**config.mk**
```make
export PLATFORM = ihp-sg13g2
export DESIGN_NAME = tdm_demux_scheduler
export DESIGN_NICKNAME = d
export VERILOG_FILES = /design/src/rtl/tdm_demux_scheduler.sv
export SDC_FILE = /design/constraint.sdc
export NUM_CORES = 1
export LEC_CHECK = 0
export ABC_AREA = 1
export BUFFER_PORTS_ARGS = -buffer_cell sg13g2_buf_2
export CAP_MARGIN = 5
export CORE_ASPECT_RATIO = 1.5
export CORE_MARGIN = 35
export CORE_UTILIZATION = 51
export CTS_CLUSTER_DIAMETER = 120
export DETAILED_ROUTE_END_ITERATION = 16
export PLACE_DENSITY = 0.75
export SKIP_CTS_REPAIR_TIMING = 1
export SLEW_MARGIN = 0
export SYNTH_ARGS = -nofsm -noshare
export SYNTH_HDL_FRONTEND = slang
export SYNTH_SLANG_ARGS = --single-unit
```
**constraint.sdc**
```tcl
create_clock -name clk -period 1.1 [get_ports clk]
set_input_delay 0.11 -clock clk [delete_from_list [all_inputs] [get_ports clk]]
set_output_delay 0.11 -clock clk [all_outputs]
set_load 0.1 [all_outputs]
```
**src/rtl/tdm_demux_scheduler.sv**
```systemverilog
// Round-robin TDM scheduler driving a 1-to-16 demux: SEEK picks the next enabled
// channel, DWELL accepts DWELL beats on it. Optional GUARD gap via TDM_DEMUX_GUARD_EN.
module tdm_demux_scheduler #(
  parameter int unsigned DWELL = 4,
  parameter bit          CONT  = 1'b0
) (
  input  logic        clk,
  input  logic        rst_n,
  input  logic        start,
  input  logic        stop,
  input  logic [15:0] ch_mask,
  input  logic        din,
  input  logic        din_valid,
  output logic        din_ready,
  output logic [3:0]  sel,
  output logic [15:0] y,
  output logic        ch_done,
  output logic        frame_done,
  output logic        busy
);

  typedef enum logic [1:0] {
    S_IDLE  = 2'd0,
    S_SEEK  = 2'd1,
    S_DWELL = 2'd2,
    S_GUARD = 2'd3
  } state_t;

`ifdef TDM_DEMUX_GUARD_EN
  localparam state_t NEXT_CH = S_GUARD;
`else
  localparam state_t NEXT_CH = S_SEEK;
`endif

  localparam logic [7:0] LAST_CNT = 8'(DWELL) - 8'd1;

  state_t      state_q, state_d;
  logic [3:0]  sel_q, sel_d;
  logic [3:0]  ptr_q, ptr_d;
  logic [7:0]  cnt_q, cnt_d;
  logic [15:0] mask_q, mask_d;
  logic [15:0] y_q, y_d;
  logic        stop_pend_q, stop_pend_d;
  logic        empty_done_q, empty_done_d;

  logic beat_s;
  logic last_beat_s;
  logic has_above_s;
  logic stop_eff_s;

  // Lowest enabled index at or above the search pointer.
  function automatic logic [3:0] first_from(input logic [15:0] m, input logic [3:0] p);
    logic [3:0] r;
    r = 4'd0;
    for (int i = 15; i >= 0; i--) begin
      if (m[i] && (i >= int'(p))) begin
        r = 4'(i);
      end else begin
        r = r;
      end
    end
    return r;
  endfunction

  // State and datapath registers.
  always_ff @(posedge clk) begin
    if (!rst_n) begin
      state_q      <= S_IDLE;
      sel_q        <= 4'd0;
      ptr_q        <= 4'd0;
      cnt_q        <= 8'd0;
      mask_q       <= 16'h0000;
      y_q          <= 16'h0000;
      stop_pend_q  <= 1'b0;
      empty_done_q <= 1'b0;
    end else begin
      state_q      <= state_d;
      sel_q        <= sel_d;
      ptr_q        <= ptr_d;
      cnt_q        <= cnt_d;
      mask_q       <= mask_d;
      y_q          <= y_d;
      stop_pend_q  <= stop_pend_d;
      empty_done_q <= empty_done_d;
    end
  end

  // Next-state and datapath update.
  always_comb begin
    state_d      = state_q;
    sel_d        = sel_q;
    ptr_d        = ptr_q;
    cnt_d        = cnt_q;
    mask_d       = mask_q;
    stop_pend_d  = stop_pend_q;
    empty_done_d = 1'b0;
    y_d          = beat_s ? ({15'd0, din} << sel_q) : 16'h0000;
    case (state_q)
      S_IDLE: begin
        stop_pend_d = 1'b0;
        cnt_d       = 8'd0;
        if (start && (ch_mask != 16'h0000)) begin
          mask_d  = ch_mask;
          ptr_d   = 4'd0;
          state_d = S_SEEK;
        end else if (start) begin
          empty_done_d = 1'b1;
        end else begin
          state_d = S_IDLE;
        end
      end
      S_SEEK: begin
        sel_d       = first_from(mask_q, ptr_q);
        state_d     = S_DWELL;
        stop_pend_d = stop_pend_q | stop;
      end
      S_DWELL: begin
        stop_pend_d = stop_pend_q | stop;
        if (last_beat_s) begin
          cnt_d = 8'd0;
          if (stop_eff_s) begin
            stop_pend_d = 1'b0;
            state_d     = S_IDLE;
          end else if (has_above_s) begin
            ptr_d   = sel_q + 4'd1;
            state_d = NEXT_CH;
          end else if (CONT) begin
            ptr_d   = 4'd0;
            state_d = NEXT_CH;
          end else begin
            state_d = S_IDLE;
          end
        end else if (beat_s) begin
          cnt_d = cnt_q + 8'd1;
        end else begin
          cnt_d = cnt_q;
        end
      end
`ifdef TDM_DEMUX_GUARD_EN
      S_GUARD: begin
        stop_pend_d = stop_pend_q | stop;
        state_d     = S_SEEK;
      end
`endif
      default: begin
        state_d = S_IDLE;
      end
    endcase
  end

  // Handshake, pulses and status; ch_done is combinational on the final beat.
  always_comb begin
    din_ready   = (state_q == S_DWELL);
    busy        = (state_q != S_IDLE);
    beat_s      = din_valid & din_ready;
    last_beat_s = beat_s & (cnt_q == LAST_CNT);
    has_above_s = |(mask_q & (16'hFFFE << sel_q));
    stop_eff_s  = stop_pend_q | stop;
    ch_done     = last_beat_s;
    frame_done  = empty_done_q | (last_beat_s & ~has_above_s & ~stop_eff_s);
  end

  assign sel = sel_q;
  assign y   = y_q;

endmodule

```
## Word-level counts from Yosys, hierarchy flattened

Index checks and enable logic that the tools add are counted.
W data, S select, Z words.

| storage, ports and cells | value |
|---|---|
| logic and storage cells | 108 |
| bits of input ports | 22 |
| register bits after elaboration | 52 |

| cells by class | value |
|---|---|
| order comparisons | 15 |
| bitwise gates (word level) | 11 |
| add/sub/neg operators | 2 |
| muxes and demuxes | 33 |
| equality and inequality tests | 9 |
| reductions and logical operators | 28 |
| shift operators | 2 |

Operators by type and width:

| operator | count |
|---|---|
| $mux W4 | 20 |
| $ge A4 B4 Y1 const A | 7 |
| $and A16 B16 Y16 | 1 |
| $ge A3 B4 Y1 const A | 4 |
| $logic_and A1 B1 Y1 | 16 |
| $mux W8 | 2 |
| $pmux W8 S2 | 1 |
| $reduce_bool A16 Y1 | 1 |
| $reduce_or A16 Y1 | 1 |
| $shl A1 B4 Y16 | 1 |
| $shl A16 B4 Y16 const A | 1 |
| $add A8 B1 Y8 const B | 1 |
| $eq A8 B2 Y1 const B | 1 |
| $ge A1 B4 Y1 const A | 2 |
| $ge A2 B4 Y1 const A | 2 |
| $pmux W4 S2 | 1 |
| $reduce_and A2 Y1 | 4 |
| $mux W2 | 3 |
| $pmux W2 S3 | 1 |
| $reduce_and A5 Y1 | 1 |
| $add A4 B1 Y4 const B | 1 |
| $and A1 B1 Y1 | 4 |
| $mux W1 | 4 |
| $ne A2 B1 Y1 const B | 2 |
| other kinds (12) | 18 |

## Longest topological paths before layout

Gate-level depths: netlist (run 1).

| depth | value |
|---|---|
| word-level depth | 17 |
| mapped depth | 20 |
| depth with buffers taken out | 20 |

## Worst setup path before layout (run 1)

No wires, ideal clock.

| timing | value |
|---|---|
| path kind | register -> output |
| from | register state_q[1] |
| to | output port frame_done |
| slack | -1,148 ps |
| data required time | 990 ps |
| cell stages (with the launch flop) | 9 |
| buffers on the path | 0 |
| data arrival time | 2,138 ps |
| cells stage by stage | dfrbpq_1 -> inv_4 -> nor2_2 -> inv_2 -> nor2_2 -> inv_2 -> nor4_2 -> nand4_1 -> nand2b_1 |

| between the ends | value |
|---|---|
| longest elaborated chain between the ends | 6 |

RTL lines:

| what | RTL line | RTL |
|---|---|---|
| start: declaration | 37 | `state_t state_q, state_d;` |
| start signal: assignment | 77 | `state_q <= state_d;` |
| $eq A2 B2 Y1 | 153 | `din_ready = (state_q == S_DWELL);` |
| via din_ready | 14 | `output logic din_ready,` |
| $and A1 B1 Y1 | 155 | `beat_s = din_valid & din_ready;` |
| $and A1 B1 Y1 | 156 | `last_beat_s = beat_s & (cnt_q == LAST_CNT);` |
| via ch_done | 17 | `output logic ch_done,` |
| $and A1 B1 Y1 (2 in series) | 160 | `frame_done = empty_done_q \| (last_beat_s & ~has_above_s & ~stop_eff_s);` |
| $or A1 B1 Y1 | 160 |  |
| end: declaration | 18 | `output logic frame_done,` |

The timed path passes the listed nets, and every way through them passes these cells.

## Worst setup path after layout (run 1)

| timing | value |
|---|---|
| from | register sel_q[1], in the netlist sel[1] |
| to | output port frame_done |

| between the ends | value |
|---|---|
| longest elaborated chain between the ends | 7 |

RTL lines:

| what | RTL line | RTL |
|---|---|---|
| start: declaration | 38 | `logic [3:0] sel_q, sel_d;` |
| start signal: assignment | 78 | `sel_q <= sel_d;` |
| $shl A16 B4 Y16 | 157 | `has_above_s = \|(mask_q & (16'hFFFE << sel_q));` |
| $and A16 B16 Y16 | 157 |  |
| $reduce_or A16 Y1 | 157 |  |
| $not A1 Y1 | 160 |  |
| $and A1 B1 Y1 (2 in series) | 160 |  |
| $or A1 B1 Y1 | 160 |  |

Every way passes these cells.

==> results of run 1 <==
==> power groups by stage <==
stage | registers, mW | clock network (mW) | logic [mW]
global placement | 2.77 | 0 | 0.754
detailed placement | 2.78 | 0 | 0.769
CTS | 2.74 | 0.730 | 0.772
floorplan | 2.82 | 0 | 0.413
finish | 2.75 | 0.705 | 0.823
global route | 2.75 | 0.809 | 0.908
==> Yosys cell counts <==
cell type,n
o21ai_1,35
dfrbpq_1,52
nor4_2,1
buf_2,2
a21oi_2,1
inv_2,3
nor3_2,2
a21oi_1,31
a22oi_1,4
nor2_2,3
nor2b_1,2
inv_1,45
nor3_1,9
tiehi,1
nand2_1,46
inv_4,3
nor2_1,39
nand2b_1,5
buf_1,5
nand3b_1,1
nand4_1,3
a221oi_1,3
and2_1,3
nor4_1,9
nand2_2,8
xor2_1,1
nand3_1,17
==> worst max path at each step <==
| stage | depth (start not counted) | slack [ps] | endpoint |
|---|---|---|---|
| CTS | 9 | -490 | frame_done |
| global route | 10 | -540 | frame_done |
| finish | 10 | -410 | frame_done |
| global placement | 12 | -340 | ptr_q[0] |
| detailed placement | 12 | -280 | ptr_q[2] |
| floorplan | 8 | -1130 | frame_done |
==> stage by stage <==
step | setup TNS, ps | instances | power, mW | instance area (sq um)
after floorplan | -17740 | 385 | 3.234 | 5285
after global placement | -2715 | 519 | 3.528 | 6450
after detailed placement | -2634 | 519 | 3.545 | 6450
after CTS | -2610 | 532 | 4.241 | 6603
after global routing | -3376 | 538 | 4.466 | 6820
final | -1889 | 538 | 4.275 | 6820
==> worst register-to-register path: cells and delay by family (launching register included) <==
| family | cells | stage delay [ps] |
|---|---|---|
| AND/OR/NAND/NOR | 8 | 670 |
| AO/OA/AOI/OAI | 3 | 260 |
| flip-flops | 1 | 220 |
| buffers and inverters | 1 | 50 |
==> placed cells by master (no fill, tap or decap), drive strengths merged <==
cell and instances:
buf 156, inv 55, nand2 54, tiehi 52, dfrbpq 52, nor2 42, o21ai 35, a21oi 32
nand3 17, nor3 11, nor4 10, nand2b 5, a22oi 4, nand4 3, a221oi 3, and2 3
nor2b 2, nand3b 1, xor2 1
==> flip-flops by register name (all words and copies together), names as in the netlist <==
name / flops
sel: 4
y: 16
cnt_q: 8
stop_pend_q: 1
mask_q: 16
empty_done_q: 1
state_q: 2
ptr_q: 4
==> cell type report <==
type                       instances  area, sq um  area share
clock buffer                       9        130.6     0.01915
tie                               52        377.4     0.05533
multi-input combinational        223         2121      0.3110
inverter                          51        303.0     0.04443
clock inverter                     4        21.77    0.003192
timing repair buffer             147         1305      0.1913
sequential                        52         2562      0.3756
==> routing by layer <==
layer | wire length (um) | part of all wire
Metal4 | 1105 | 0.097
Metal5 | 0 | 0
Metal2 | 5999 | 0.53
Metal3 | 4281 | 0.38
==> cells by family (layout without fill, tap and decap cells) <==
kind of cell / count (synthesis) / count (layout) / synth area share
and+or+nand+nor: 148 / 148 / 0.2582
other: 1 / 52 / 0.001486
DFF: 52 / 52 / 0.5216
xor gates and xnor gates: 1 / 1 / 0.002972
AOI/OAI and AO/OA: 74 / 74 / 0.1434
buffers and inverters: 58 / 211 / 0.07244
==> qor.csv, run 1 <==
metric,value,unit
outcome,"finished, violations left",
failing checks,setup timing,
minimum hold slack,80.65,ps
Metal4 usage,0.004328,
Comb power frac,0.193,
largest net degree at the start of global routing,9,
Seq pwr share,0.643,
unrepaired setup endpoints after global routing,true,
shortest period the worst path allows,1510,ps
Fmax achieved,662.4,MHz
ANT cells,0,
global route total overflow,0,
Synth warnings,1,
unique cell type count in the Yosys netlist,27,
synthesized area per cell,14.62,sq um
Worst path slowest cell,dfrbpq_2,
"Largest delay share family, worst path",simple AND/OR/NAND/NOR gates,
Switch Pwr,0.9698,mW
flop-to-flop setup slack,-240,ps
Via density,5.275,
tap cells,0,
CTS tree,done,
nets,558,
number of I/O pins,46,
Post-Place Worst Slack,-284.9,ps
CP max stage delay,220,ps
# Max-Cap Violations,0,
GR peak layer,Metal2,
max-fanout violation count,0,
Routed WL,11390,um
Synth area leaders,"dfrbpq_1 (52%), nand2_1 (6.8%), o21ai_1 (6.5%)",
Clock Root Buffer,buf_4,
CTS Buf Count,9,
Worst Hold Class,in -> reg,
crit end category,output port,
first-pass GRT wire length,17230,um
Starting Density,0.5406,
critical path class,reg -> out,
switching part of the total,0.2268,
CTS H-tree depth,3,
GR Util Metal2,0.1470,
Syn Inst Count,334,
fin worst setup slack,-409.6,ps
Die W,149.9,um
Worst Hold Depth,3,
Mapped Area,4884,sq um
share of cells above drive strength 1,0.2416,
site row count,30,
post-synthesis sequential area ratio,0.5216,
Slew Limit Fails,0,
VDD IR max,6.514,mV
"Endpoint, Worst Hold",mask_q[0],
ANT nets after route,0,
Least-Margin Pin Slew,241.2,ps
clock share of power,0.165,
global-route Metal3 utilization,0.07211,
Tcrit/Tclk final,1.372,
"Arr. time, crit path",1400,ps
leading area contributor after synthesis,dfrbpq_1,
clock skew,9.227,ps
WP data required,990,ps
routability cong.,0.5168,
die area,28460,sq um
start point of the critical path,sel[1],
CP max FO,5,
PwrDens,626.8,nW/um^2
Leak,172.6,nW
worst rel slew slack,0.9038,
top-area cell type share of the netlist area,0.5216,
Crit path buffers/inverters,3,
WL/cell,21.17,um
Register-to-Register Path Depth,12,
Worst-Skew Late Latency,240,ps
internal power,3.305,mW
gr usage total,0.05399,
antenna violations before repair,0,
area growth from synthesis to final layout,39.64,%
HPWL reported at the end of detailed placement,9522,um
"Reg clk slew, reported paths",50,ps
Vias,2838,
worst r2r src,sel[1],
critical path cell sequence,"nand2_2, inv_2, nor2_1, o21ai_1, nand3b_1, a21oi_2, buf_1, nand4_1, nand2b_1, buf_16",
endpoints failing setup,10,
Fin. Hold Viols,0,
RR Endpoint,ptr_q[0],
"FF+latch count, synth",52,
HP Start,ch_mask[0],
CTS max path bufs,2,
number of fill cells in the layout,449,
Core Area,9036,sq um
DRT Pass-1 Iters,4,
port bufs,45,
Worst Setup Start Kind,flip-flop,
First DRT Iteration DRCs,162,
clock sink count,52,
vias in the first global route,2659,
Die Y,189.9,um
Final Core Density,0.7548,
# DRC,0,
No activity file was read; power rests on OpenSTA's default activity.
==> inputs of run 2 (changes only) <==
Settings changed: CORE_UTILIZATION 51 to 40, PLACE_DENSITY 0.75 to 0.61.
==> run 2 against run 1 <==
  * The run still ends with setup timing unresolved
  * Setup slack got worse by 28 ps
  * Clock power increased by 1%
  * Flip-flop and latch count unchanged
  * Largest power group unchanged
==> qor.csv, run 2 (synthesis results as in run 1) <==
metric,value,unit,change
outcome,"finished, violations left",,
failing checks,setup timing,,
global route total overflow,0,,unchanged
WP data required,990,ps,about the same
Switch Pwr,0.9767,mW,+0.71%
# Max-Cap Violations,0,,unchanged
first-pass GRT wire length,17160,um,-0.42%
# DRC,0,,unchanged
Fmax achieved,650.3,MHz,-1.8%
Tcrit/Tclk final,1.398,,+0.02552
port bufs,45,,unchanged
most frequent cell on the critical path,buf_1,,
Tot Pwr,4.304,mW,+0.68%
minimum hold slack,99.86,ps,+19.21 ps
ANT cells,0,,unchanged
clock sink count,52,,unchanged
Clock Root Buffer,buf_4,,
number of I/O pins,46,,unchanged
placed cell areas,6414,sq um,-0.56%
"commonest non-fill, non-tap cells in the layout","buf_1 (92), tiehi (52), buf_2 (50)",,
Die W,160.2,um,+6.9%
gr usage total,0.04663,,-0.007359
fin worst setup slack,-437.7,ps,-28.07 ps
internal power,3.327,mW,+0.66%
Worst path slowest cell,dfrbpq_1,,
setup tns final,-1782,ps,+107.5 ps
die area,32900,sq um,+16%
CP max stage delay,220,ps,about the same
clock skew,4.387,ps,-4.840 ps
Vias,2780,,-2.0%
CTS max path bufs,2,,unchanged
ANT nets after route,0,,unchanged
VDD IR max,17.24,mV,+160%
Worst Hold Class,in -> reg,,
Final Core Density,0.5778,,-0.1770
Non-Filler Instances,545,,+1.3%
Routed WL,11450,um,+0.54%
nets,565,,+1.3%
"most common cell after layout, fill and taps aside",buf_1,,
critical path class,reg -> out,,
start point of the critical path,sel[3],,
endpoints failing setup,10,,unchanged
shortest period the worst path allows,1538,ps,+28.07 ps
CP max FO,4,,-1
share of cells above drive strength 1,0.2367,,-0.004938
WL/cell,21.01,um,-0.75%
Slew Limit Fails,0,,unchanged
Post-Place Worst Slack,-253.5,ps,+31.39 ps
Seq pwr share,0.638,,-0.005
crit end category,output port,,
HP Start,din,,
"Design Area, Final",6862,sq um,+0.61%
clock share of power,0.166,,about the same
Leak,340.2,nW,+97%
antenna violations before repair,0,,unchanged
tap cells,0,,unchanged
CTS Buf Count,9,,unchanged
Starting Density,0.4113,,-0.1293
max-fanout violation count,0,,unchanged
Fin. Hold Viols,0,,unchanged
PwrDens,627.2,nW/um^2,about the same
CTS H-tree depth,3,,unchanged
Comb power frac,0.196,,+0.003
area growth from synthesis to final layout,40.49,%,
HPWL reported at the end of detailed placement,9484,um,-0.40%
placed cells,513,,-1.2%
Worst-Skew Late Latency,230,ps,about the same
"Reg clk slew, reported paths",50,ps,about the same
Worst Setup Start Kind,flip-flop,,
switching part of the total,0.2269,,about the same
unrepaired setup endpoints after global routing,true,,
worst rel slew slack,0.8982,,-0.005579
CTS tree,done,,
worst r2r src,sel[3],,
"Arr. time, crit path",1430,ps,+30 ps
DRT Pass-1 Iters,4,,unchanged
largest net degree at the start of global routing,9,,unchanged
Via density,5.101,,-3.3%
First DRT Iteration DRCs,143,,-12%
routability cong.,0.5231,,+1.2%
critical path cell sequence,"buf_1, o21ai_1, a22oi_1, nand3b_1, a21oi_2, buf_1, nand4_1, nand2b_1, buf_16",,
vias in the first global route,2638,,-0.79%
Die Y,205.3,um,+8.2%
Least-Margin Pin Slew,255.2,ps,+13.99 ps
site row count,35,,+17%
Core Area,11880,sq um,+31%
==> run 2: path summary, 6_finish.rpt <==
check / end / slack (ps) / depth (start not counted)
max: frame_done / -440 / 9
min: y[4] / 100 / 3
max reg2reg: ptr_q[0] / -210 / 11
min reg2reg: mask_q[4] / 310 / 2
==> run 2: power groups by stage <==
stage                     Combinational (mW)  Clock, mW  Sequential [mW]
after global routing                   0.939      0.821             2.75
final                                  0.844      0.714             2.75
after CTS                              0.770      0.758             2.74
after global placement                 0.760          0             2.77
after floorplan                        0.413          0             2.82
after detailed placement               0.767          0             2.78
==> run 2: critical path, delay by kind of cell (launching register included) <==
family | cells | cell delay (ps)
simple gates | 3 | 360
buf+inv | 3 | 350
compound gates | 3 | 280
flops | 1 | 220
==> run 2: per-layer routing <==
metal / vias to the layer above / routed length [um] / share of wire / global-route usage
Metal2: 1187 / 6375 / 0.56 / 0.1301
Metal4: 2 / 661 / 0.058 / 0
Metal1: 1515 / - / - / -
Metal3: 76 / 4379 / 0.38 / 0.06392
Metal5: - / 32 / 0.0028 / 0
==> run 2: cell type report <==
cell class              count  area, sq um
clock inverters             4        21.77
clock buffers               9        130.6
inverters                  51        301.2
repair buffers            154         1384
fillers                   696         5013
tie cells                  52        377.4
multi-input cells         223         2085
flip-flops and latches     52         2562
